<file path="src/rtl/ram_sc_be_arb.sv">
// Two-client round-robin arbiter and read-response sequencer for a single-clock byte-enable RAM.
// Optional same-cycle write->read forwarding is enabled by defining RAM_SC_BE_ARB_FWD_EN.
module ram_sc_be_arb #(
  parameter int unsigned ADDR_NBITS = 5,
  parameter int unsigned NUM_SPANS  = 8,
  parameter int unsigned SPAN_NBITS = 8
) (
  input  logic                                        clk_in,
  input  logic                                        rstn_in,
  input  logic [1:0]                                  wrValid_in,
  output logic [1:0]                                  wrReady_out,
  input  logic [1:0][ADDR_NBITS-1:0]                  wrAddr_in,
  input  logic [1:0][SPAN_NBITS*NUM_SPANS-1:0]        wrData_in,
  input  logic [1:0][NUM_SPANS-1:0]                   wrBe_in,
  input  logic [1:0]                                  rdValid_in,
  output logic [1:0]                                  rdReady_out,
  input  logic [1:0][ADDR_NBITS-1:0]                  rdAddr_in,
  output logic [1:0]                                  rspValid_out,
  output logic [SPAN_NBITS*NUM_SPANS-1:0]             rspData_out,
  output logic [ADDR_NBITS-1:0]                       ramWriteAddr_out,
  output logic [SPAN_NBITS*NUM_SPANS-1:0]             ramWriteData_out,
  output logic [NUM_SPANS-1:0]                        ramWriteEnable_out,
  output logic [ADDR_NBITS-1:0]                       ramReadAddr_out,
  input  logic [SPAN_NBITS*NUM_SPANS-1:0]             ramReadData_in
);

  localparam int unsigned W = SPAN_NBITS * NUM_SPANS;

  logic       prio_w;
  logic       prio_r;
  logic [1:0] wr_gnt;
  logic [1:0] rd_gnt;
  logic       wr_sel;
  logic       rd_sel;
  logic       own_vld;
  logic       own_cli;

  // Grants are gated by reset so nothing reaches the RAM while rstn_in is low.
  always_comb begin
    wr_gnt = '0;
    rd_gnt = '0;
    if (rstn_in) begin
      unique case (wrValid_in)
        2'b01:   wr_gnt = 2'b01;
        2'b10:   wr_gnt = 2'b10;
        2'b11:   wr_gnt = prio_w ? 2'b10 : 2'b01;
        default: wr_gnt = '0;
      endcase
      unique case (rdValid_in)
        2'b01:   rd_gnt = 2'b01;
        2'b10:   rd_gnt = 2'b10;
        2'b11:   rd_gnt = prio_r ? 2'b10 : 2'b01;
        default: rd_gnt = '0;
      endcase
    end
  end

  assign wr_sel      = wr_gnt[1];
  assign rd_sel      = rd_gnt[1];
  assign wrReady_out = wr_gnt;
  assign rdReady_out = rd_gnt;

  assign ramWriteAddr_out   = (|wr_gnt) ? wrAddr_in[wr_sel] : '0;
  assign ramWriteData_out   = wrData_in[wr_sel];
  assign ramWriteEnable_out = (|wr_gnt) ? wrBe_in[wr_sel] : '0;
  assign ramReadAddr_out    = (|rd_gnt) ? rdAddr_in[rd_sel] : '0;

  always_ff @(posedge clk_in or negedge rstn_in) begin
    if (!rstn_in) begin
      prio_w  <= 1'b0;
      prio_r  <= 1'b0;
      own_vld <= 1'b0;
      own_cli <= 1'b0;
    end else begin
      if (|wr_gnt) prio_w <= ~wr_sel;
      if (|rd_gnt) prio_r <= ~rd_sel;
      own_vld <= |rd_gnt;
      own_cli <= rd_sel;
    end
  end

  assign rspValid_out = {own_vld & own_cli, own_vld & ~own_cli};

`ifdef RAM_SC_BE_ARB_FWD_EN
  logic                 fwd_vld;
  logic [W-1:0]         fwd_data;
  logic [NUM_SPANS-1:0] fwd_be;

  always_ff @(posedge clk_in or negedge rstn_in) begin
    if (!rstn_in) begin
      fwd_vld  <= 1'b0;
      fwd_data <= '0;
      fwd_be   <= '0;
    end else begin
      fwd_vld <= (|wr_gnt) && (|rd_gnt) && (wrAddr_in[wr_sel] == rdAddr_in[rd_sel]);
      if ((|wr_gnt) && (|rd_gnt) && (wrAddr_in[wr_sel] == rdAddr_in[rd_sel])) begin
        fwd_data <= wrData_in[wr_sel];
        fwd_be   <= wrBe_in[wr_sel];
      end
    end
  end

  // RAM returns pre-write data; overlay the spans the colliding write touched.
  always_comb begin
    rspData_out = ramReadData_in;
    if (fwd_vld) begin
      for (int unsigned s = 0; s < NUM_SPANS; s++) begin
        if (fwd_be[s]) rspData_out[s*SPAN_NBITS +: SPAN_NBITS] = fwd_data[s*SPAN_NBITS +: SPAN_NBITS];
      end
    end
  end
`else
  assign rspData_out = ramReadData_in;
`endif

endmodule

</file>
<file path="config.mk">
export PLATFORM = asap7
export DESIGN_NAME = ram_sc_be_arb
export DESIGN_NICKNAME = d
export VERILOG_FILES = /design/src/rtl/ram_sc_be_arb.sv
export SDC_FILE = /design/constraint.sdc
export NUM_CORES = 1
export LEC_CHECK = 0
export ABC_AREA = 1
export ABC_CLOCK_PERIOD_IN_PS = 190
export BUFFER_PORTS_ARGS = -buffer_cell BUFx4_ASAP7_75t_R
export CAP_MARGIN = 10
export CORE_MARGIN = 1
export CORE_UTILIZATION = 25
export CORNER = BC
export CTS_BUF_LIST = BUFx4_ASAP7_75t_R BUFx8_ASAP7_75t_R
export DETAILED_ROUTE_END_ITERATION = 12
export SKIP_CTS_REPAIR_TIMING = 1
export SYNTH_ARGS = -nofsm -noshare
export SYNTH_HDL_FRONTEND = slang
export SYNTH_SLANG_ARGS = --single-unit
</file>
<file path="constraint.sdc">
# times in ps, capacitances in fF
create_clock -name clk_in -period 190 [get_ports clk_in]
set_input_delay 28.5 -clock clk_in [delete_from_list [all_inputs] [get_ports clk_in]]
set_output_delay 28.5 -clock clk_in [all_outputs]
set_load 2 [all_outputs]
</file>
* Word-level counts from Yosys, hierarchy flattened
Cells that the tools add are included.
Word-level totals: flip-flop bits (word level) 4, output and inout port bits 152
Cells by class: $lt $le $gt $ge 2, equality and inequality tests 6, multiplexer cells 17, bitwise logic cells 5, reductions and logical operators 2
Operator list (number):
- two-way mux 64 bit | 2
- two-way mux 5 bit | 6
- two-way mux 8 bit | 3
- case mux 2 bit (3 select lines) | 2
- == test 2 bit, second input constant | 4
- two-way mux 2 bit | 4
- == test 2 x 1 -> 1 bit, second input constant | 2
- < comparator 1 x 2 -> 1 bit, second input constant | 2
- OR reduction 2 bit | 2
- NOT 1 bit | 3
- bitwise AND 1 bit | 2

* Longest topological paths before layout
Gate-level depths: netlist of run 1.
depth after elaboration 6, gate-level depth with buffers 7

* Worst setup path after synthesis of run 1
OpenSTA, ideal clock, no wires.
kind flip-flop to output port, start point register prio_w, end point output ramWriteData_out[33], arrival 152.4 ps, path slack 9.1 ps, cell stages (with the launch flop) 7, buffers on the path 2, cells stage by stage DFFASRHQNx1 -> NAND2x2 -> INVx3 -> BUFx3 -> BUFx2 -> OAI21x1 -> NAND2x1
Between the ends: cells in the longest elaborated chain, start to end 5
Ends and longest elaborated chain:
- start: declaration | RTL line 29 | logic prio_w;
- start signal: assignment | RTL line 75 | if (|wr_gnt) prio_w <= ~wr_sel;
- two-way mux 2 bit | RTL line 46 | 2'b11: wr_gnt = prio_w ? 2'b10 : 2'b01;
- case mux 2 bit (3 select lines) | RTL line 43 | unique case (wrValid_in)
- two-way mux 2 bit | RTL line 42 | if (rstn_in) begin
- two-way mux 64 bit (not written as such) (2 in series) | RTL line 64 | assign ramWriteData_out = wrData_in[wr_sel];
- end: declaration | RTL line 21 | output logic [SPAN_NBITS*NUM_SPANS-1:0] ramWriteData_out,
Every way passes these cells. The select of a mux whose other input is x is not followed.

* Worst setup path after layout of run 1
start point register prio_w, end point output ramWriteData_out[54]
Same word-level chain as after synthesis.

==> flow_summary.yaml, run 1 <==
cts:
  cts.sinks: 4
  htree_levels: 1
  cts_buffers: 3
  clockBufferDepth: 2
  cts_tree: "built"
  clk_pin_slew_ps: 8
  clock_latency_ps: 33
  root_buffer: "BUFx4"
finish:
  final_common_cell: "BUFx4"
  num-fill-cells: 739
  drive_above_1_share_pct: 57.4
  final_cells: 661
  most-common-layout-cells: "BUFx4, NAND2x1, OAI21x1"
  syn_to_final_growth_pct: 81.6
  final_nets: 809
  antenna_cells: 0
worst_setup_path:
  worstSetupPathType: "flip-flop to primary output"
  r2r-start: "prio_r$_DFFE_PN0P_"
  cp.required_ps: 162
  worst-path-max-fanout: 6
  setup.worst_path.start_class: "flip-flop"
  cp.arrival_ps: 195
  worstSetupEndpointType: "primary output"
  rrSetupSlack_ps: 76
  reg2reg_depth: 4
  rr_endpoint: "prio_r$_DFFE_PN0P_"
grt:
  grt_usage_pct: 7.70
  grt_pass1_wl_um: 1970
  overflow: 0
  grt_pass1_vias: 3921
  grt_max_degree: 47
placed_design:
  dp_cells: 642
  gp_congestion: 0.600
  pre_cts_ws_ps: 2.04
  io_buffers: 257
  dp_hpwl_um: 1160
route:
  drt_wl_total_um: 1410
  ant_nets: 0
  wl_m3_um: 559
  vias_per_cell: 6.05
  m4_length_um: 240
  wl_m2_um: 429
  drc: 0
  firstDrtPassIters: 4
  top_layer: "M6"
  routedWlPerCell_um: 2.14
  drt_iter0_drc: 83
  vias: 3996
sta:
  setup_viol: 78
  period_share_pct: 117
  fin_skew_ps: 0.0488
  finalCriticalPeriod_ps: 223
  rsz0062_at_grt: "true"
  worst_slew_pin_slew_ps: 85.7
  finalHoldViolCount: 0
  max_slew_margin_pct: 73.2
  maxSlewViolCount: 0
  setup_ws_ps: -33.1
  final.setup.tns_ps: -2042
  timing.fmax_ghz: 4.48
die:
  die_x_um: 14.1
  die_h_um: 14.1
  start_util_pct: 25.6
  die_area_um2: 200
  ioPinCount: 386
  num_rows: 44
  core_um2: 144
synth:
  synth-seq-cells: 4
  postSynthAreaPerCell_um2: 0.0996
  ys_types: 17
  ys_warn_count: 1
  seq_area_frac_synth_pct: 4.13
  synthesis.area_um2: 36.8
  syn_inst: 369
pwr:
  cellPowerDensity_mw_per_mm2: 9790
  p_leak_nw: 46.1
  power.total_mw: 0.653
  ir_worst_vdd_uv: 2870
outcome:
  outcome: "complete, but fails checks"
  violations: "negative setup slack"
run:
  drv_cap: 0
hold_path:
  hold_path.class: "input pin to asynchronous set/reset pin"
-- cell usage after synthesis (all sizes together) --
cell type | n | area share, %
NAND2 | 135 | 32
BUF | 91 | 20
OAI21 | 84 | 27
AOI21 | 18 | 5.7
NAND3 | 18 | 7.9
INV | 8 | 1.1
NOR2 | 5 | 1.2
AND2 | 4 | 0.95
DFFASRHQN | 4 | 4.1
AO21 | 1 | 0.24
TIEHI | 1 | 0.12
-- where the power goes --
part	internal [mW]	leakage, nW	switching (mW)
logic	0.309	45.4	0.261
clock network	0.0373	0.228	0.0127
registers	0.0300	0.460	0.00336
-- layer usage --
layer	vias up	track usage, %
M1	1532	-
M2	1867	14.8
M3	334	13.2
M4	229	5.26
M5	34	4.39
M6	0	1.02
M7	-	0
-- worst max-delay path, stage by stage, from the launching register on --
cell and delay, ps:
DFFASRHQNx1 48, NAND2x2 14, INVx3 10, NOR2x2 12, BUFx6f 20, BUFx6f 18, NAND2x1 7, NAND2x1 7
BUFx4 19
-- state kept, by name (all words and copies together) (netlist names) --
register / flops
own_cli: 1
own_vld: 1
prio_r: 1
prio_w: 1
-- stage by stage --
stage	util [%]	hold WS (ps)	area, um^2
2_1_floorplan	-	11.6	36.9
3_3_place_gp	42.2	29.7	60.7
3_5_place_dp	42.2	30.0	60.7
4_1_cts	42.4	-6.53	61.0
5_1_grt	46.5	8.08	66.8
6_report	46.5	7.87	66.8
-- worst max-delay path by stage --
stage / from / end
after CTS: prio_w$_DFFE_PN0P_ / ramWriteAddr_out[0]
after global routing: prio_w$_DFFE_PN0P_ / ramWriteData_out[54]
after detailed placement: prio_w$_DFFE_PN0P_ / ramWriteAddr_out[0]
after global placement: prio_w$_DFFE_PN0P_ / ramWriteAddr_out[0]
final: prio_w$_DFFE_PN0P_ / ramWriteData_out[54]
after floorplan: prio_w$_DFFE_PN0P_ / ramWriteData_out[33]
-- cell type report --
type	count	area, um^2	area share [%]
tap	88	2.57	3.84
inverter	8	0.394	0.590
tie	4	0.175	0.262
sequential	4	1.52	2.27
multi-input combinational	265	29.3	43.9
clock buffer	3	0.306	0.459
timing repair buffer	289	32.5	48.7
-- cell families after synthesis --
kind of cell           Yosys count  share of synthesized area [%]
AOI/OAI and AO/OA              103                           32.6
buffers and inverters           99                           20.7
DFF                              4                           4.13
other                            1                          0.119
and+or+nand+nor                162                           42.4
Power figures use the tool's default switching activity.
==> run 2, diff against run 1 <==
--- a/config.mk
+++ b/config.mk
@@ -14,7 +14,7 @@
 export CORNER = BC
 export CTS_BUF_LIST = BUFx4_ASAP7_75t_R BUFx8_ASAP7_75t_R
 export DETAILED_ROUTE_END_ITERATION = 12
-export SKIP_CTS_REPAIR_TIMING = 1
+export PLACE_DENSITY = 0.69
 export SYNTH_ARGS = -nofsm -noshare
 export SYNTH_HDL_FRONTEND = slang
 export SYNTH_SLANG_ARGS = --single-unit
==> run 2 against run 1 <==
  * The run still ends with negative setup slack unresolved
  * Final area increased by 4.7%
  * Sequential share of layout area decreased by 0.10 points
  * Critical path depth unchanged
  * Final cell count increased by 0.91%
  * Hold slack got worse by 2.2 ps
  * Critical endpoint is now ramWriteData_out[61]
==> flow_summary.yaml, run 2 (same netlist as run 1, synthesis figures left out) <==
route:
  m4_length_um: 229
  drt_wl_total_um: 1360
  firstDrtPassIters: 3
  wl_m3_um: 574
  drc: 0
  wl_m2_um: 385
  vias: 4029
  ant_nets: 0
  drt_iter0_drc: 49
  routedWlPerCell_um: 2.04
  vias_per_cell: 6.04
finish:
  num-fill-cells: 684
  antenna_cells: 0
  syn_to_final_growth_pct: 90.2
  drive_above_1_share_pct: 60.4
  final_cells: 667
  most-common-layout-cells: "BUFx4, NAND2x1, OAI21x1"
  seq_area_um2: 1.52
  final_common_cell: "BUFx4"
  multi_input_area_um2: 30.2
  final_nets: 815
worst_setup_path:
  reg2reg_depth: 4
  worst-path-max-fanout: 8
  rr_endpoint: "prio_r$_DFFE_PN0P_"
  cp_top_family: "buffers and inverters"
  critPathBufInv: 4
  r2r-start: "prio_r$_DFFE_PN0P_"
  critPathSlowestCell: "DFFASRHQNx1"
  worstSetupPathType: "flip-flop to primary output"
  worstSetupEndpointType: "primary output"
  cp_cell_sequence: "NAND2x2 -> INVx3 -> NOR2x2 -> BUFx6f -> BUFx12f -> NAND2x1 -> NAND2x1 -> BUFx4f"
  crit_top_cell: "NAND2x1"
  rrSetupSlack_ps: 74
  cp.required_ps: 162
  slowest_delay_ps: 48
  setup.worst_path.start_class: "flip-flop"
  cp.arrival_ps: 192
sta:
  worst_slew_pin_slew_ps: 149
  setup_ws_ps: -30.1
  fin_skew_ps: 0.888
  setup_viol: 78
  finalCriticalPeriod_ps: 220
  maxSlewViolCount: 0
  period_share_pct: 116
  finalHoldViolCount: 0
  timing.fmax_ghz: 4.54
  rsz0062_at_grt: "true"
  max_slew_margin_pct: 53.4
  hold_ws_ps: 5.66
cts:
  root_buffer: "BUFx4"
  clock_latency_ps: 33
  cts.sinks: 4
  ctsHoldBuffers: 0
  cts_buffers: 3
  htree_levels: 1
  cts_tree: "built"
  clockBufferDepth: 2
  clk_pin_slew_ps: 8
grt:
  grt_max_degree: 51
  grt_pass1_vias: 4199
  overflow: 0
  grt_pass1_wl_um: 2070
  grt_usage_pct: 8.01
die:
  ioPinCount: 386
  die_h_um: 14.1
  core_um2: 144
  start_util_pct: 25.6
  die_area_um2: 200
  num_rows: 44
  die_x_um: 14.1
pwr:
  cellPowerDensity_mw_per_mm2: 9880
  p_leak_nw: 49.8
  ir_worst_vdd_uv: 2410
placed_design:
  io_buffers: 257
  gp_congestion: 0.625
  dp_hpwl_um: 1150
  dp_cells: 650
outcome:
  outcome: "complete, but fails checks"
  violations: "negative setup slack"
run:
  drv_cap: 0
hold_path:
  hold_path.class: "input pin to asynchronous set/reset pin"
-- run 2: cell types whose count changed in the layout (fill, tap and decap cells not counted), sizes merged --
cell and change:
BUF +6
-- run 2: area by class of cell --
type                       count  share of cell area, %
timing repair buffer         295                   49.7
multi-input combinational    265                   43.2
tap                           88                   3.67
sequential                     4                   2.17
inverter                       8                  0.563
clock buffer                   3                  0.438
tie                            4                  0.250
-- run 2: power breakdown --
group,internal (mW),switching (mW)
Combinational,0.333,0.274
Sequential,0.0300,0.00344
Clock,0.0373,0.0131
Total,0.400,0.290
-- run 2: through the flow --
stage               total power [mW]  setup WS [ps]  util, %  area [um^2]  TNS (ps)
floorplan                      0.315           9.10        -         36.9         0
global placement               0.555          0.455     43.2         62.1         0
detailed placement             0.559          -1.47     43.2         62.1     -1.65
CTS                            0.682          -27.3     47.7         68.5     -1847
global route                   0.714          -35.1     48.6         69.9     -2358
finish                         0.690          -30.1     48.6         69.9     -1887
-- run 2: worst max path at each step --
stage                             from                   end  slack, ps  cells after the start
CTS                 prio_w$_DFFE_PN0P_  ramWriteData_out[47]        -27                      8
detailed placement  prio_w$_DFFE_PN0P_   ramWriteAddr_out[2]         -1                      7
floorplan           prio_w$_DFFE_PN0P_  ramWriteData_out[33]          9                      6
global route        prio_w$_DFFE_PN0P_  ramWriteData_out[61]        -35                      8
finish              prio_w$_DFFE_PN0P_  ramWriteData_out[61]        -30                      8
global placement    prio_w$_DFFE_PN0P_   ramWriteAddr_out[2]        0.5                      7
-- run 2: metal layers --
layer / global-route usage, % / share of wire, %
M7: 0 / 0
M4: 4.51 / 17
M3: 14.8 / 42
M5: 4.41 / 11
M6: 1.44 / 1.7
M2: 15.0 / 28
-- run 2: repair_timing --
item / CTS / global route
resized for setup: 139 / 30
hold endpoints to repair: 0 / 0
pin swaps: 24 / 47
cloned: 7 / 0
setup buffers: 8 / 1
endpoints found under the setup margin: 84 / 83
==> run 3, diff against run 2 <==
==> config.mk (replaced) <==
export PLATFORM = asap7
export DESIGN_NAME = ram_sc_be_arb
export DESIGN_NICKNAME = d
export VERILOG_FILES = /design/src/rtl/ram_sc_be_arb.sv
export SDC_FILE = /design/constraint.sdc
export NUM_CORES = 1
export LEC_CHECK = 0
export ABC_CLOCK_PERIOD_IN_PS = 190
export BUFFER_PORTS_ARGS = -buffer_cell BUFx4_ASAP7_75t_R
export CAP_MARGIN = 10
export CORE_AREA = 1 1 12.2 12.4
export CORNER = BC
export CTS_BUF_LIST = BUFx4_ASAP7_75t_R BUFx8_ASAP7_75t_R
export DETAILED_ROUTE_END_ITERATION = 12
export DIE_AREA = 0 0 13.2 13.4
export PLACE_DENSITY = 0.7
export SYNTH_ARGS = -nofsm -noshare
export SYNTH_HDL_FRONTEND = slang
export SYNTH_SLANG_ARGS = --single-unit
==> run 3 against run 2 <==
  * The flow still finishes with violations (negative setup slack)
  * Final area down 28%
  * Combinational power down 23%
  * Setup slack better by 2.8 ps
  * First-iteration DRC count up 4.1%
  * Non-clock buffer count down 22
  * Synthesized cell count down 24%
  * Via count down 11%
  * Synthesized area down 26%
  * Largest power group unchanged
==> flow_summary.yaml, run 3 <==
outcome:
  outcome: "complete, but fails checks"
  violations: "negative setup slack"
pwr:
  p_leak_nw: 34.4
  ir_worst_vdd_uv: 3300
  cellPowerDensity_mw_per_mm2: 11000
finish:
  final_cells: 553
  most-common-layout-cells: "BUFx4, AND3x1, AO21x2"
  num-fill-cells: 625
  seq_area_um2: 1.52
  drive_above_1_share_pct: 75.8
  antenna_cells: 0
  final_common_cell: "BUFx4"
  final_nets: 707
  syn_to_final_growth_pct: 86.0
  final_area_um2: 50.4
  multi_input_area_um2: 17.5
hold_path:
  hold_path.class: "input pin to asynchronous set/reset pin"
placed_design:
  dp_hpwl_um: 1120
  io_buffers: 257
  dp_cells: 548
  pre_cts_ws_ps: 8.91
  dpl_cell_area_um2: 49.5
  gp_congestion: 0.571
worst_setup_path:
  rr_endpoint: "own_cli$_DFF_PN0_"
  reg2reg_depth: 2
  crit_top_cell: "NAND2x2"
  worstSetupPathType: "flip-flop to primary output"
  slowest_delay_ps: 48
  worst-path-max-fanout: 23
  cp_cell_sequence: "NAND2x2 -> NAND2x2 -> BUFx6f -> AO21x2 -> BUFx4"
  worstSetupEndpointType: "primary output"
  cp.arrival_ps: 189
  setup.worst_path.start_class: "flip-flop"
  r2r-start: "prio_r$_DFFE_PN0P_"
  rrSetupSlack_ps: 82
  cp.required_ps: 162
  critPathSlowestCell: "DFFASRHQNx1"
grt:
  overflow: 0
  grt_pass1_wl_um: 1880
  grt_max_degree: 48
  grt_usage_pct: 8.31
  grt_pass1_vias: 3459
sta:
  setup_ws_ps: -27.3
  rsz0062_at_grt: "true"
  max_slew_margin_pct: 84.2
  period_share_pct: 114
  fin_skew_ps: 0.00168
  finalHoldViolCount: 0
  timing.fmax_ghz: 4.60
  maxSlewViolCount: 0
  setup_viol: 78
  finalCriticalPeriod_ps: 217
  worst_slew_pin_slew_ps: 50.4
  final.setup.tns_ps: -1747
die:
  ioPinCount: 386
  num_rows: 41
  die_area_um2: 177
  core_um2: 123
  die_h_um: 13.4
  die_x_um: 13.2
  start_util_pct: 22.0
synth:
  synth_top_area_share_pct: 21.0
  postSynthAreaPerCell_um2: 0.0961
  async_flop_share_pct: 100
  synthTopCellsByArea: "AND3x1, BUFx2, AO21x2"
  synth_largest_area_cell: "AND3x1"
  ys_warn_count: 1
  seq_area_frac_synth_pct: 5.59
  ys_types: 20
  syn_inst: 282
  yosysMostFrequentCell: "BUFx2"
  synth_common_cells: "BUFx2, AND3x1, AO21x2"
  synthesis.area_um2: 27.1
  synthFlopType: "DFFASRHQNx1"
  synth-seq-cells: 4
run:
  drv_cap: 0
route:
  drt_iter0_drc: 51
  firstDrtPassIters: 3
  drc: 0
  vias_per_cell: 6.46
  ant_nets: 0
  vias: 3575
  drt_wl_total_um: 1300
  routedWlPerCell_um: 2.35
cts:
  clock_latency_ps: 33
  clockBufferDepth: 2
  cts_tree: "built"
  root_buffer: "BUFx4"
  cts.sinks: 4
  cts_buffers: 3
  clk_pin_slew_ps: 7
  htree_levels: 1
run 3: changes by cell type after synthesis, moves of 19 or more:
cell	change
OAI21x1	-84
AND2x2	+19
AO21x2	+50
AND3x1	+65
NAND2x1	-133
run 3: final cells by class:
| class | count | area share [%] |
|---|---|---|
| clock buffers | 3 | 0.607 |
| flip-flops and latches | 4 | 3.01 |
| inverters | 5 | 0.434 |
| multi-input cells | 182 | 34.8 |
| well taps | 82 | 4.74 |
| repair buffers | 273 | 56.1 |
| tie cells | 4 | 0.347 |
run 3: worst max path at each step:
stage,from,end
after floorplan,prio_w$_DFFE_PN0P_,ramWriteData_out[10]
after global placement,prio_w$_DFFE_PN0P_,ramWriteData_out[24]
after detailed placement,prio_w$_DFFE_PN0P_,ramWriteData_out[24]
after CTS,prio_w$_DFFE_PN0P_,ramWriteData_out[37]
after global routing,prio_w$_DFFE_PN0P_,ramWriteData_out[37]
final,prio_w$_DFFE_PN0P_,ramWriteData_out[21]
run 3: worst max-delay path, delay by kind of cell (launching register included):
| family | cells | cell delay, ps |
|---|---|---|
| AND/OR/NAND/NOR | 2 | 36 |
| flip-flops | 1 | 48 |
| buffers and inverters | 2 | 38 |
| AO/OA/AOI/OAI | 1 | 23 |
run 3: layer usage:
layer  GRT usage (%)  vias up  wire length (um)
M6              3.40        0                50
M5              4.22       88               134
M7                 0        -                 0
M4              5.95      162               234
M2              17.1     1635               428
M1                 -     1315                 -
M3              12.4      375               451
run 3: stage by stage:
| stage | utilization (%) | power (mW) | hold slack, ps |
|---|---|---|---|
| after CTS | 40.6 | 0.550 | 12.9 |
| after global routing | 40.9 | 0.573 | 13.1 |
| final | 40.9 | 0.553 | 11.6 |
| after floorplan | - | 0.298 | 11.6 |
| after detailed placement | 40.2 | 0.496 | 49.4 |
| after global placement | 40.2 | 0.493 | 49.2 |
run 3: cells by family (layout without fill, tap and decap cells):
logic type      after synthesis  after routing  share of synthesized area (%)
buf+inv                      96            281                           30.0
simple gates                 93             93                           30.7
compound gates               88             89                           33.6
flops                         4              4                           5.59
other cells                   1              4                          0.161
run 3: report_power, final:
part           total [mW]  switching (mW)  internal [mW]  leakage (nW)
registers          0.0355         0.00515         0.0304         0.455
clock network      0.0493          0.0120         0.0373         0.228
logic               0.468           0.163          0.305          33.7
total               0.553           0.181          0.372          34.4
run 3: timing repair:
item / 4_1_cts / 5_1_grt
cloned: 0 / 1
resized for setup: 9 / 9
pin swaps: 1 / 0
setup buffers: 0 / 1
hold buffers: 0 / 0
endpoints found under the setup margin: 79 / 79
